$ cat src/rtl/iir_coeff_bank_if.sv
// Host write/commit, filter read and status signals of the IIR coefficient bank.
// The slave modport is the coefficient bank; the master is the host/sequencer side.
interface iir_coeff_bank_if #(
  parameter int COEFF_W = 24,
  parameter int NUM_SEC = 4
);
  localparam int NUM_COEF = NUM_SEC * 5;
  localparam int ADDR_W   = $clog2(NUM_COEF);
  localparam int SEC_W    = (NUM_SEC > 1) ? $clog2(NUM_SEC) : 1;

  logic               wr_valid;
  logic               wr_ready;
  logic [ADDR_W-1:0]  wr_addr;
  logic [COEFF_W-1:0] wr_data;
  logic               wr_commit;
  logic               addr_err;
  logic               stab_err;
  logic [SEC_W-1:0]   err_sec;
  logic               sample_start;
  logic               rd_en;
  logic [ADDR_W-1:0]  rd_addr;
  logic [COEFF_W-1:0] rd_data;
  logic               rd_valid;
  logic               bank_sel;
  logic               swap_done;
  logic               busy;

  modport slave (
    input  wr_valid, wr_addr, wr_data, wr_commit, sample_start, rd_en, rd_addr,
    output wr_ready, addr_err, stab_err, err_sec, rd_data, rd_valid, bank_sel,
           swap_done, busy
  );

  modport master (
    output wr_valid, wr_addr, wr_data, wr_commit, sample_start, rd_en, rd_addr,
    input  wr_ready, addr_err, stab_err, err_sec, rd_data, rd_valid, bank_sel,
           swap_done, busy
  );
endinterface

$ cat src/rtl/iir_coeff_bank.sv
// Double-buffered biquad coefficient store: host fills the shadow bank, a commit
// stability-checks it and the banks swap on the next sample boundary.
module iir_coeff_bank #(
  parameter int COEFF_W = 24,
  parameter int FRAC_W  = 22,
  parameter int NUM_SEC = 4
) (
  input  logic              clk,
  input  logic              rst_n,
  iir_coeff_bank_if.slave   bus
);
  localparam int NUM_COEF = NUM_SEC * 5;
  localparam int ADDR_W   = $clog2(NUM_COEF);
  localparam int SEC_W    = (NUM_SEC > 1) ? $clog2(NUM_SEC) : 1;
  localparam int EXT_W    = COEFF_W + 2;

  localparam logic [COEFF_W-1:0]      B0_ONE  = COEFF_W'(1) << FRAC_W;
  localparam logic signed [EXT_W-1:0] ONE_X   = EXT_W'(1) << FRAC_W;
  localparam logic [ADDR_W:0]         N_COEF  = (ADDR_W+1)'(NUM_COEF);
  localparam logic [SEC_W-1:0]        LAST_SEC = SEC_W'(NUM_SEC - 1);

  typedef enum logic [1:0] {S_IDLE, S_CHECK, S_ARMED, S_SYNC} state_t;

  state_t             state_q;
  logic [COEFF_W-1:0] bank_q [0:1][0:NUM_COEF-1];
  logic               bank_sel_q;
  logic [SEC_W-1:0]   sec_q;
  logic               wr_ready_q;
  logic               busy_q;
  logic               addr_err_q;
  logic               stab_err_q;
  logic [SEC_W-1:0]   err_sec_q;
  logic               swap_done_q;
  logic [COEFF_W-1:0] rd_data_q;
  logic               rd_valid_q;

  logic [ADDR_W-1:0]      a1_idx_s;
  logic [ADDR_W-1:0]      a2_idx_s;
  logic signed [EXT_W-1:0] a1_x_s;
  logic signed [EXT_W-1:0] a2_x_s;
  logic signed [EXT_W-1:0] a1_abs_s;
  logic signed [EXT_W-1:0] a2_abs_s;
  logic                   sec_ok_s;
  logic                   wr_in_range_s;
  logic                   rd_in_range_s;

  // Stability test of the shadow section under check, widened so |a| and 1+a2 cannot overflow
  always_comb begin
    a1_idx_s = ADDR_W'(32'(sec_q) * 32'd5 + 32'd3);
    a2_idx_s = ADDR_W'(32'(sec_q) * 32'd5 + 32'd4);
    a1_x_s   = {{2{bank_q[~bank_sel_q][a1_idx_s][COEFF_W-1]}}, bank_q[~bank_sel_q][a1_idx_s]};
    a2_x_s   = {{2{bank_q[~bank_sel_q][a2_idx_s][COEFF_W-1]}}, bank_q[~bank_sel_q][a2_idx_s]};
    if (a1_x_s < 0) begin
      a1_abs_s = -a1_x_s;
    end else begin
      a1_abs_s = a1_x_s;
    end
    if (a2_x_s < 0) begin
      a2_abs_s = -a2_x_s;
    end else begin
      a2_abs_s = a2_x_s;
    end
    sec_ok_s      = (a2_abs_s < ONE_X) && (a1_abs_s < (ONE_X + a2_x_s));
    wr_in_range_s = ({1'b0, bus.wr_addr} < N_COEF);
    rd_in_range_s = ({1'b0, bus.rd_addr} < N_COEF);
  end

  // Storage, read port and commit/check/swap sequencing
  always_ff @(posedge clk or negedge rst_n) begin
    if (!rst_n) begin
      for (int b = 0; b < 2; b++) begin
        for (int i = 0; i < NUM_COEF; i++) begin
          bank_q[b][i] <= ((i % 5) == 0) ? B0_ONE : '0;
        end
      end
      state_q     <= S_IDLE;
      bank_sel_q  <= 1'b0;
      sec_q       <= '0;
      wr_ready_q  <= 1'b1;
      busy_q      <= 1'b0;
      addr_err_q  <= 1'b0;
      stab_err_q  <= 1'b0;
      err_sec_q   <= '0;
      swap_done_q <= 1'b0;
      rd_data_q   <= '0;
      rd_valid_q  <= 1'b0;
    end else begin
      addr_err_q  <= 1'b0;
      stab_err_q  <= 1'b0;
      swap_done_q <= 1'b0;

      if (bus.rd_en) begin
        rd_valid_q <= 1'b1;
        rd_data_q  <= rd_in_range_s ? bank_q[bank_sel_q][bus.rd_addr] : '0;
      end else begin
        rd_valid_q <= 1'b0;
      end

      case (state_q)
        S_IDLE: begin
          if (bus.wr_valid) begin
            if (wr_in_range_s) begin
              bank_q[~bank_sel_q][bus.wr_addr] <= bus.wr_data;
            end else begin
              addr_err_q <= 1'b1;
            end
          end
          if (bus.wr_commit) begin
            state_q    <= S_CHECK;
            sec_q      <= '0;
            err_sec_q  <= '0;
            wr_ready_q <= 1'b0;
            busy_q     <= 1'b1;
          end
        end
        S_CHECK: begin
          if (!sec_ok_s) begin
            err_sec_q  <= sec_q;
            stab_err_q <= 1'b1;
            state_q    <= S_IDLE;
            wr_ready_q <= 1'b1;
            busy_q     <= 1'b0;
          end else if (sec_q == LAST_SEC) begin
            state_q <= S_ARMED;
          end else begin
            sec_q <= sec_q + SEC_W'(1);
          end
        end
        S_ARMED: begin
          if (bus.sample_start) begin
            bank_sel_q  <= ~bank_sel_q;
            swap_done_q <= 1'b1;
            state_q     <= S_SYNC;
          end
        end
        S_SYNC: begin
          // Shadow becomes a copy of the new active set so later partial updates start from it
          for (int i = 0; i < NUM_COEF; i++) begin
            bank_q[~bank_sel_q][i] <= bank_q[bank_sel_q][i];
          end
          state_q    <= S_IDLE;
          wr_ready_q <= 1'b1;
          busy_q     <= 1'b0;
        end
        default: begin
          state_q    <= S_IDLE;
          wr_ready_q <= 1'b1;
          busy_q     <= 1'b0;
        end
      endcase
    end
  end

  assign bus.wr_ready  = wr_ready_q;
  assign bus.busy      = busy_q;
  assign bus.addr_err  = addr_err_q;
  assign bus.stab_err  = stab_err_q;
  assign bus.err_sec   = err_sec_q;
  assign bus.swap_done = swap_done_q;
  assign bus.rd_data   = rd_data_q;
  assign bus.rd_valid  = rd_valid_q;
  assign bus.bank_sel  = bank_sel_q;
endmodule

$ cat src/flat_wrapper.sv
// flat-port wrapper written by rule: the top's interface ports become plain ports
module iir_coeff_bank_flat 
#(
  parameter int COEFF_W = 24,
  parameter int FRAC_W  = 22,
  parameter int NUM_SEC = 4
)
  (clk, rst_n, bus_wr_valid, bus_wr_addr, bus_wr_data, bus_wr_commit, bus_sample_start, bus_rd_en, bus_rd_addr, bus_wr_ready, bus_addr_err, bus_stab_err, bus_err_sec, bus_rd_data, bus_rd_valid, bus_bank_sel, bus_swap_done, bus_busy);
  iir_coeff_bank_if #(.COEFF_W(COEFF_W), .NUM_SEC(NUM_SEC)) bus_i ();
  input  logic clk;
  input  logic rst_n;
  input wire logic [$bits(bus_i.wr_valid)-1:0] bus_wr_valid;
  input wire logic [$bits(bus_i.wr_addr)-1:0] bus_wr_addr;
  input wire logic [$bits(bus_i.wr_data)-1:0] bus_wr_data;
  input wire logic [$bits(bus_i.wr_commit)-1:0] bus_wr_commit;
  input wire logic [$bits(bus_i.sample_start)-1:0] bus_sample_start;
  input wire logic [$bits(bus_i.rd_en)-1:0] bus_rd_en;
  input wire logic [$bits(bus_i.rd_addr)-1:0] bus_rd_addr;
  output wire logic [$bits(bus_i.wr_ready)-1:0] bus_wr_ready;
  output wire logic [$bits(bus_i.addr_err)-1:0] bus_addr_err;
  output wire logic [$bits(bus_i.stab_err)-1:0] bus_stab_err;
  output wire logic [$bits(bus_i.err_sec)-1:0] bus_err_sec;
  output wire logic [$bits(bus_i.rd_data)-1:0] bus_rd_data;
  output wire logic [$bits(bus_i.rd_valid)-1:0] bus_rd_valid;
  output wire logic [$bits(bus_i.bank_sel)-1:0] bus_bank_sel;
  output wire logic [$bits(bus_i.swap_done)-1:0] bus_swap_done;
  output wire logic [$bits(bus_i.busy)-1:0] bus_busy;
  assign bus_i.wr_valid = bus_wr_valid;
  assign bus_i.wr_addr = bus_wr_addr;
  assign bus_i.wr_data = bus_wr_data;
  assign bus_i.wr_commit = bus_wr_commit;
  assign bus_i.sample_start = bus_sample_start;
  assign bus_i.rd_en = bus_rd_en;
  assign bus_i.rd_addr = bus_rd_addr;
  assign bus_wr_ready = bus_i.wr_ready;
  assign bus_addr_err = bus_i.addr_err;
  assign bus_stab_err = bus_i.stab_err;
  assign bus_err_sec = bus_i.err_sec;
  assign bus_rd_data = bus_i.rd_data;
  assign bus_rd_valid = bus_i.rd_valid;
  assign bus_bank_sel = bus_i.bank_sel;
  assign bus_swap_done = bus_i.swap_done;
  assign bus_busy = bus_i.busy;
  iir_coeff_bank #(.COEFF_W(COEFF_W), .FRAC_W(FRAC_W), .NUM_SEC(NUM_SEC)) u_core (.clk(clk), .rst_n(rst_n), .bus(bus_i));
endmodule
$ cat config.mk
export PLATFORM = ihp-sg13g2
export DESIGN_NAME = iir_coeff_bank_flat
export DESIGN_NICKNAME = d
export VERILOG_FILES = /design/src/rtl/iir_coeff_bank_if.sv /design/src/rtl/iir_coeff_bank.sv /design/src/flat_wrapper.sv
export SDC_FILE = /design/constraint.sdc
export NUM_CORES = 2
export LEC_CHECK = 0
export BUFFER_PORTS_ARGS = -buffer_cell sg13g2_buf_2
export CELL_PAD_IN_SITES_DETAIL_PLACEMENT = 1
export CELL_PAD_IN_SITES_GLOBAL_PLACEMENT = 2
export CORE_MARGIN = 20
export CORE_UTILIZATION = 44
export DETAILED_ROUTE_END_ITERATION = 8
export GPL_TIMING_DRIVEN = 0
export PLACE_DENSITY_LB_ADDON = 0.05
export REMOVE_ABC_BUFFERS = 1
export SLEW_MARGIN = 20
export SYNTH_ARGS = -nofsm -noshare
export SYNTH_HDL_FRONTEND = slang
export SYNTH_SLANG_ARGS = --single-unit
$ cat constraint.sdc
create_clock -name clk -period 3.1 [get_ports clk]
set_input_delay 0.62 -clock clk [delete_from_list [all_inputs] [get_ports clk]]
set_output_delay 0.62 -clock clk [all_outputs]
set_load 0.01 [all_outputs]
$ cat ihp-sg13g2_excerpts/config.mk
# Excerpt of ihp-sg13g2/config.mk
# A value set with ?= is a default, which the design's own settings replace.
export DONT_USE_CELLS += \
sg13g2_lgcp_1 \
sg13g2_sighold \
sg13g2_slgcp_1 \
sg13g2_dfrbp_2
export CORE_MARGIN ?= 17.5
export PLACE_DENSITY ?= 0.65
export MIN_ROUTING_LAYER    ?= Metal2
export MAX_ROUTING_LAYER    ?= Metal5
$ cat ihp-sg13g2_excerpts/tech.lef
# Excerpt of ihp-sg13g2/lef/sg13g2_tech.lef
LAYER Metal1
  TYPE ROUTING ;
  DIRECTION HORIZONTAL ;
  PITCH 0.42 ;
  WIDTH 0.16 ;
END Metal1
LAYER Metal2
  TYPE ROUTING ;
  DIRECTION VERTICAL ;
  PITCH 0.48 ;
  WIDTH 0.20 ;
END Metal2
LAYER Metal3
  TYPE ROUTING ;
  DIRECTION HORIZONTAL ;
  PITCH 0.42 ;
  WIDTH 0.20 ;
END Metal3
LAYER Metal4
  TYPE ROUTING ;
  DIRECTION VERTICAL ;
  PITCH 0.48 ;
  WIDTH 0.20 ;
END Metal4
LAYER Metal5
  TYPE ROUTING ;
  DIRECTION HORIZONTAL ;
  PITCH 0.42 ;
  WIDTH 0.20 ;
END Metal5
# Excerpt of ihp-sg13g2/lef/sg13g2_stdcell.lef
SITE CoreSite
  CLASS CORE ;
  SIZE 0.48 BY 3.78 ;
END CoreSite
$ cat ihp-sg13g2_excerpts/setRC.tcl
# Excerpt of ihp-sg13g2/setRC.tcl
# kohm/um and pF/um, for estimates until the routed wires are extracted.
set_layer_rc -layer Metal2 -resistance 2.53519E-03 -capacitance 1.69121E-04
set_layer_rc -layer Metal3 -resistance 1.54329E-03 -capacitance 1.82832E-04
set_layer_rc -layer Metal4 -resistance 6.31424E-04 -capacitance 1.66454E-04
set_layer_rc -layer Metal5 -resistance 6.84051E-04 -capacitance 8.57431E-05
set_wire_rc -signal -resistance 2.07259E-03 -capacitance 1.73072E-04
set_wire_rc -clock -resistance 2.48603E-03 -capacitance 1.44812E-04
$ cat ihp-sg13g2_excerpts/cells.lib
/* An excerpt, not the whole library; the values are those that the flow read. It holds, for a
   selection of cell families, the type with the most instances after synthesis. Some cells of the
   worst setup path after layout are included. Some of that path's arcs have their delay table, with
   only the index points near the path's slews and loads. Further tables are examples, with their
   first few index points only. Everything else is left out. */
/* ihp-sg13g2/lib/sg13g2_stdcell_typ_1p20V_25C.lib */
library (sg13g2_stdcell_typ_1p20V_25C) {
  delay_model : table_lookup;
  capacitive_load_unit (1,pf);
  leakage_power_unit : "1pW";
  time_unit : "1ns";
  voltage_unit : "1V";
  nom_temperature : 25;
  nom_voltage : 1.2;
  operating_conditions (sg13g2_stdcell_typ_1p20V_25C) {
    process : 1;
    temperature : 25;
    voltage : 1.2;
  }
  lu_table_template (TIMING_DELAY_7x7ds1) {
    variable_1 : input_net_transition;
    variable_2 : total_output_net_capacitance;
  }
  power_lut_template (passive_POWER_7x1ds1) {
    variable_1 : input_transition_time;
  }
  cell (sg13g2_a22oi_1) {
    area : 10.8486;
    cell_leakage_power : 138.865;
    pin (Y) {
      direction : "output";
      function : "!((A1*A2)+(B1*B2))";
    }
    pin (A1) {
      direction : "input";
      capacitance : 0.00310361;
      rise_capacitance : 0.00308057;
      fall_capacitance : 0.00312665;
    }
    pin (A2) {
      direction : "input";
      capacitance : 0.00309569;
      rise_capacitance : 0.00314706;
      fall_capacitance : 0.00304433;
    }
    pin (B1) {
      direction : "input";
      capacitance : 0.00303787;
      rise_capacitance : 0.00317505;
      fall_capacitance : 0.0029007;
    }
    pin (B2) {
      direction : "input";
      capacitance : 0.00301539;
      rise_capacitance : 0.00307879;
      fall_capacitance : 0.002952;
    }
  }
  cell (sg13g2_buf_1) {
    area : 7.2576;
    pin (X) {
      direction : "output";
      function : "A";
      timing () {
        related_pin : "A";
        timing_sense : positive_unate;
        timing_type : combinational;
        cell_rise (TIMING_DELAY_7x7ds1) {
          index_1 ("0.0966, 0.174, 0.3294");
          index_2 ("0.0648, 0.108");
          values ( \
            "0.26469, 0.385024", \
            "0.286279, 0.406452", \
            "0.317797, 0.437829" \
          );
        }
        cell_fall (TIMING_DELAY_7x7ds1) {
          index_1 ("0.0186, 0.0966, 0.174, 0.3294");
          index_2 ("0.0234, 0.039, 0.0648, 0.108, 0.18");
          values ( \
            "0.107891, 0.142774, 0.200168, 0.296146, 0.455843", \
            "0.142136, 0.177085, 0.234525, 0.330515, 0.491617", \
            "0.163464, 0.198522, 0.256115, 0.352066, 0.511884", \
            "0.194589, 0.229552, 0.287209, 0.383192, 0.54323" \
          );
        }
      }
    }
    pin (A) {
      direction : "input";
      capacitance : 0.00226339;
      rise_capacitance : 0.00229273;
      fall_capacitance : 0.00223405;
    }
  }
  cell (sg13g2_buf_2) {
    area : 9.072;
    pin (X) {
      direction : "output";
      function : "A";
      timing () {
        related_pin : "A";
        timing_sense : positive_unate;
        timing_type : combinational;
        cell_rise (TIMING_DELAY_7x7ds1) {
          index_1 ("0.3294, 0.6408, 1.263");
          index_2 ("0.0468, 0.078, 0.1296");
          values ( \
            "0.229717, 0.272788, 0.344359", \
            "0.287749, 0.330368, 0.401223", \
            "0.368462, 0.411913, 0.48229" \
          );
        }
      }
    }
    pin (A) {
      direction : "input";
      capacitance : 0.00261926;
      rise_capacitance : 0.002663;
      fall_capacitance : 0.00257552;
    }
  }
  cell (sg13g2_dfrbpq_1) {
    area : 48.9888;
    cell_leakage_power : 510.516;
    pin (Q) {
      direction : "output";
      function : "IQ";
    }
    pin (CLK) {
      direction : "input";
      capacitance : 0.00276968;
      rise_capacitance : 0.00296935;
      fall_capacitance : 0.00253673;
      internal_power () {
        rise_power (passive_POWER_7x1ds1) {
          index_1 ("0.0186, 0.0966");
          values ( \
            "0.0110468, 0.0106605" \
          );
        }
      }
    }
    pin (D) {
      direction : "input";
      capacitance : 0.00141962;
      rise_capacitance : 0.00140953;
      fall_capacitance : 0.00142972;
    }
    pin (RESET_B) {
      direction : "input";
      capacitance : 0.00508666;
      rise_capacitance : 0.00509659;
      fall_capacitance : 0.00507838;
    }
    ff (IQ,IQN) {
      clear : "RESET_B'";
      clocked_on : "CLK";
      next_state : "D";
    }
  }
  cell (sg13g2_dfrbpq_2) {
    area : 50.8032;
    pin (Q) {
      direction : "output";
      function : "IQ";
      timing () {
        related_pin : "CLK";
        timing_sense : non_unate;
        timing_type : rising_edge;
        cell_fall (TIMING_DELAY_7x7ds1) {
          index_1 ("0.0186, 0.0966");
          index_2 ("0.001, 0.0468");
          values ( \
            "0.166796, 0.229169", \
            "0.204373, 0.266674" \
          );
        }
      }
    }
    pin (CLK) {
      direction : "input";
      capacitance : 0.00277906;
      rise_capacitance : 0.00297907;
      fall_capacitance : 0.00254571;
    }
    pin (D) {
      direction : "input";
      capacitance : 0.00142328;
      rise_capacitance : 0.00141333;
      fall_capacitance : 0.00143324;
    }
    pin (RESET_B) {
      direction : "input";
      capacitance : 0.00513072;
      rise_capacitance : 0.00514108;
      fall_capacitance : 0.00512209;
    }
    ff (IQ,IQN) {
      clear : "RESET_B'";
      clocked_on : "CLK";
      next_state : "D";
    }
  }
  cell (sg13g2_nand2_1) {
    area : 7.2576;
    cell_leakage_power : 81.2456;
    pin (Y) {
      direction : "output";
      function : "!(A*B)";
      timing () {
        related_pin : "B";
        timing_sense : negative_unate;
        timing_type : combinational;
        cell_fall (TIMING_DELAY_7x7ds1) {
          index_1 ("0.0186, 0.0966, 0.174, 0.3294");
          index_2 ("0.001, 0.0234, 0.039, 0.0648");
          values ( \
            "0.0350609, 0.128175, 0.191859, 0.297118", \
            "0.0596944, 0.16506, 0.229528, 0.335047", \
            "0.0739712, 0.196359, 0.264002, 0.370969", \
            "0.0923331, 0.247586, 0.323694, 0.43819" \
          );
        }
      }
    }
    pin (A) {
      direction : "input";
      capacitance : 0.00288593;
      rise_capacitance : 0.00292764;
      fall_capacitance : 0.00284422;
    }
    pin (B) {
      direction : "input";
      capacitance : 0.00297812;
      rise_capacitance : 0.00309603;
      fall_capacitance : 0.0028602;
    }
  }
  cell (sg13g2_nor2b_1) {
    area : 9.072;
    pin (Y) {
      direction : "output";
      function : "!(A+!B_N)";
      timing () {
        related_pin : "A";
        timing_sense : negative_unate;
        timing_type : combinational;
        cell_rise (TIMING_DELAY_7x7ds1) {
          index_1 ("0.0186, 0.0966, 0.174");
          index_2 ("0.001, 0.0234");
          values ( \
            "0.035322, 0.168088", \
            "0.0582541, 0.20336", \
            "0.0706163, 0.236802" \
          );
        }
      }
    }
    pin (A) {
      direction : "input";
      capacitance : 0.00292348;
      rise_capacitance : 0.00299738;
      fall_capacitance : 0.00284958;
    }
    pin (B_N) {
      direction : "input";
      capacitance : 0.00226593;
      rise_capacitance : 0.00229613;
      fall_capacitance : 0.00223574;
    }
  }
}
; The excerpt's cells in the synthesized netlist
[synth_cell_usage]
columns = cell_type, n, total_area_um2
row1 = nand2_1, 1518, 11017.0
row2 = dfrbpq_1, 997, 48841.8
row3 = a22oi_1, 970, 10523.1
row4 = buf_1, 590, 4282.0
row5 = buf_2, 66, 598.8
row6 = nor2b_1, 26, 235.9
row7 = other types (34), 1622, 25671.9
row8 = all cells, 5789, 101170.6

; Worst setup path after layout, arc by arc
; With extracted wires. A load is pins plus wire; the timer also models wire resistance, so a delay can differ from the table's value at that load.
[layout_launch]
path_type = reg2reg
launch_clock_arrival_ns = 0.4221
[layout_path_arcs]
columns = cell_type, arc, edges, wire_delay_in_ns, in_slew_ns, output_load_pF, cell_delay_ns
row1 = dfrbpq_2, CLK -> Q, rise -> fall, 0.0000, 0.0238, 0.0246, 0.2012
row2 = buf_16, A -> X, fall -> fall, 0.0004, 0.0502, 0.0903, 0.0913
row3 = buf_16, A -> X, fall -> fall, 0.0085, 0.0362, 0.0415, 0.0786
row4 = buf_1, A -> X, fall -> fall, 0.0011, 0.0240, 0.0282, 0.1206
row5 = buf_1, A -> X, fall -> fall, 0.0005, 0.0932, 0.0404, 0.1783
row6 = nor2b_1, A -> Y, fall -> rise, 0.0001, 0.1304, 0.0127, 0.1443
row7 = nand2_1, B -> Y, rise -> fall, 0.0001, 0.1336, 0.0358, 0.2318
row8 = nor3_1, B -> Y, fall -> rise, 0.0008, 0.2187, 0.0117, 0.2240
row9 = buf_1, A -> X, rise -> rise, 0.0002, 0.1935, 0.0995, 0.3841
row10 = buf_2, A -> X, rise -> rise, 0.0013, 0.4076, 0.0913, 0.3035
row11 = nor2_1, B -> Y, rise -> fall, 0.0030, 0.1926, 0.0074, 0.0860
row12 = buf_1, A -> X, fall -> fall, 0.0001, 0.0662, 0.0758, 0.2420
row13 = buf_1, A -> X, fall -> fall, 0.0006, 0.2382, 0.0781, 0.2958
row14 = buf_1, A -> X, fall -> fall, 0.0026, 0.2454, 0.0509, 0.2386
row15 = nand2_1, B -> Y, fall -> rise, 0.0006, 0.1633, 0.0047, 0.0804
row16 = nand2_1, B -> Y, rise -> fall, 0.0000, 0.0582, 0.0033, 0.0579
[layout_path_end]
t_arrival_ns = 3.4005
required_ns = 3.3999
setup_slack_ns = -0.0006

==> results.ini <==
[status]
outcome=complete, but fails checks
violations=max-fanout violations, negative setup slack

[sta]
final_total_negative_setup_slack_ps=-0.602
slew_violations=0
least_setup_slack_across_all_paths_after_layout_ps=-0.602
final.period_utilization_pct=100
fin_hold_ws_ps=296
finalHoldViolations=0
fanout_violations=2
fmax_mhz=323
slew_headroom_pct=72.7
rsz0062_at_grt=yes
setup_viol_count_final=1
worstMarginPinSlew_ps=685
fin_crit_ps=3100
fin_worst_skew_ps=16.1

[setup_path]
worstPathRequired_ps=3400
worstPathMaxFanout=8
critical_path.cell_chain=buf_16 -> buf_16 -> buf_1 -> buf_1 -> nor2b_1 -> nand2_1 -> nor3_1 -> buf_1 -> buf_2 -> nor2_1 -> buf_1 -> buf_1 -> buf_1 -> nand2_1 -> nand2_1
worst-setup-path-type=reg -> reg
critical_path_arrival_ps=3400
worst_path_cell_with_the_longest_stage_delay=sg13g2_buf_1
critPathMaxStageDelay_ps=380
setup.worst_path.end_class=register
start_kind=register
cell_occurring_most_often_along_the_worst_timing_path=sg13g2_buf_1

[logic_synthesis]
synth.top_cell.area_share_pct=48.3
yosys_warnings=1
syn-cell-area_mm2=0.101
synth_cell_type_count=40
synth.largest_area_cell=sg13g2_dfrbpq_1
synth_area_leaders=sg13g2_dfrbpq_1 (48%), sg13g2_mux4_1 (13%), sg13g2_nand2_1 (11%), sg13g2_a22oi_1 (10%), sg13g2_buf_1 (4.2%)
post_synth_inst_count=5789
ys_seq_area_share_pct=48.3
postSynthAreaPerCell_um2=17.5
ys.flop_type=sg13g2_dfrbpq_1
register_bit_count_reported_by_yosys=997

[grt]
grt_overflow_total=0
pin_count_of_the_biggest_net_entering_global_routing=17
grt_util_all_layers_pct=18.1
first_pass_grt_wire_length_um=525000
grt_pass1_vias=51600
grt_antenna_before_repair=16

[clock_tree]
tritoncts_num_sinks=997
tritoncts_clock_tree=done
ctsLongestPathBuffers=4
clk_pin_slew_worst_paths_ps=20
number_of_levels_the_h_tree_was_split_into=5
cts-root-buf=sg13g2_buf_16
hold_buffers=0
clock_latency_ps=430
cts_made_buffers=174

[placed_design]
dp_worst_setup_slack_ps=-1490
dpl.hpwl_um=302000
placed_area_mm2=0.104
globalplace.congestion=0.499
placement.io_buffers=72

[drt]
routed_wl_um=391000
first_drt_iteration_drcs=4680
routedWlPerCell_um=60.3
drt_first_pass_iters=7
post-route-drc-count=0
vias_per_cell=8.10
antenna_violating_nets_post_route=0
detailroute.via_count=52600

[hold_path]
min_path_type=reg -> reg

[floorplan]
rows=126
i_o_pin_total=73
tapcell.inserted=0
die-area_mm2=0.270
initial_core_util_pct=44.4
die_w_um=520
floorplan.core_area_mm2=0.228
die_y_um=520

[flow_run]
cap_viol_max_count=0

[final_layout]
layout.cells.most_common=sg13g2_nand2_1
nFillCells=14400
fraction_of_final_layout_cells_sized_beyond_drive_strength_1_pct=8.16
fin_nets=6523
final_design_area_no_fill_mm2=0.115
commonest_cells_after_routing_fill_and_taps_aside=sg13g2_nand2_1 (1514), sg13g2_dfrbpq_1 (992), sg13g2_a22oi_1 (970)
area_grow_syn2layout_pct=13.2

[power_and_ir_drop]
finalPower_w=0.0621
leakage_nw=7330
power_density_mw_per_mm2=542
vdd_ir_drop_max_mv=15.4

==> where the power goes <==
group          total (W)  switching (W)  internal (W)
combinational     0.0205         0.0108       0.00971
sequential        0.0287        0.00348        0.0253
clock             0.0128        0.00446       0.00834
==> flip-flops by register name (all words and copies together) (netlist names) <==
register              cells
u_core.bank_q           960
u_core.bus.rd_data       24
u_core.bus.err_sec        2
u_core.sec_q              2
u_core.state_q            2
u_core.bus.addr_err       1
u_core.bus.bank_sel       1
u_core.bus.busy           1
u_core.bus.rd_valid       1
u_core.bus.stab_err       1
u_core.bus.swap_done      1
u_core.bus.wr_ready       1
==> critical path, delay by kind of cell, from the launching register on <==
family | cells | cell delay [ps]
buffers and inverters | 9 | 1930
flip-flops | 1 | 200
AND/OR/NAND/NOR | 6 | 820
==> per-layer routing <==
layer | vias to the layer above | routed length [um] | GRT usage (%)
Metal1 | 23200 | - | -
Metal5 | - | 2780 | 0.320
Metal4 | 89 | 33100 | 2.90
Metal2 | 26900 | 176000 | 40.3
Metal3 | 2374 | 180000 | 29.8
==> final timing paths <==
kind	from	endpoint	depth (start not counted)	slack (ps)
max in group asynchronous	rst_n	u_core.bank_q[473]	6	1050
min in group asynchronous	rst_n	u_core.bank_q[813]	3	970
min reg2reg	u_core.bus.rd_data[2]	u_core.bus.rd_data[2]	2	300
max	u_core.bus.bank_sel	u_core.bank_q[386]	15	-0.6
max reg2reg	u_core.bus.bank_sel	u_core.bank_q[386]	15	-0.6
min	u_core.bus.rd_data[2]	u_core.bus.rd_data[2]	2	300
==> cell type report <==
cell class / count / area (um^2) / area share [%]
inverter: 266 / 1460 / 1.27
clock buffer: 178 / 8050 / 7.03
antenna: 8 / 43.5 / 0.0380
sequential: 997 / 48900 / 42.6
timing repair buffer: 1217 / 10700 / 9.35
multi-input combinational: 3827 / 45500 / 39.7
==> cells in the mapped netlist, types with 2 or more instances <==
cell	n
sg13g2_a21o_1	16
sg13g2_a21oi_1	105
sg13g2_a21oi_2	3
sg13g2_a221oi_1	40
sg13g2_a22oi_1	970
sg13g2_and2_1	52
sg13g2_and3_1	2
sg13g2_and4_1	3
sg13g2_buf_1	590
sg13g2_buf_16	3
sg13g2_buf_2	66
sg13g2_buf_4	29
sg13g2_buf_8	11
sg13g2_dfrbpq_1	997
sg13g2_inv_1	265
sg13g2_mux2_1	97
sg13g2_mux4_1	357
sg13g2_nand2_1	1518
sg13g2_nand2b_1	38
sg13g2_nand3_1	28
sg13g2_nand3b_1	4
sg13g2_nand4_1	10
sg13g2_nor2_1	175
sg13g2_nor2b_1	26
sg13g2_nor3_1	49
sg13g2_nor4_1	12
sg13g2_nor4_2	3
sg13g2_o21ai_1	272
sg13g2_or2_1	18
sg13g2_or3_1	2
sg13g2_or4_1	6
sg13g2_xnor2_1	12
sg13g2_xor2_1	3
==> cell families (layout without fill, tap and decap cells) <==
kind of cell	count (synthesis)	after routing	synth area share, %
buffers and inverters	965	1661	7.06
AOI/OAI and AO/OA	1407	1407	14.6
muxes	455	455	15.2
other	0	8	0
xor gates and xnor gates	15	15	0.215
and+or+nand+nor	1950	1950	14.6
DFF	997	997	48.3
==> through the flow <==
| step | util (%) | instances |
|---|---|---|
| floorplan | - | 5090 |
| global placement | 42.1 | 5162 |
| detailed placement | 45.5 | 6216 |
| CTS | 49.6 | 6422 |
| global route | 50.2 | 6487 |
| finish | 50.2 | 6493 |
==> what timing repair did <==
item | 4_1_cts | 5_1_grt
gates resized for setup | 252 | 134
setup buffers | 33 | 65
setup endpoints to repair | 955 | 443
pin swaps | 17 | 27
(Power assumes the default switching activity.)
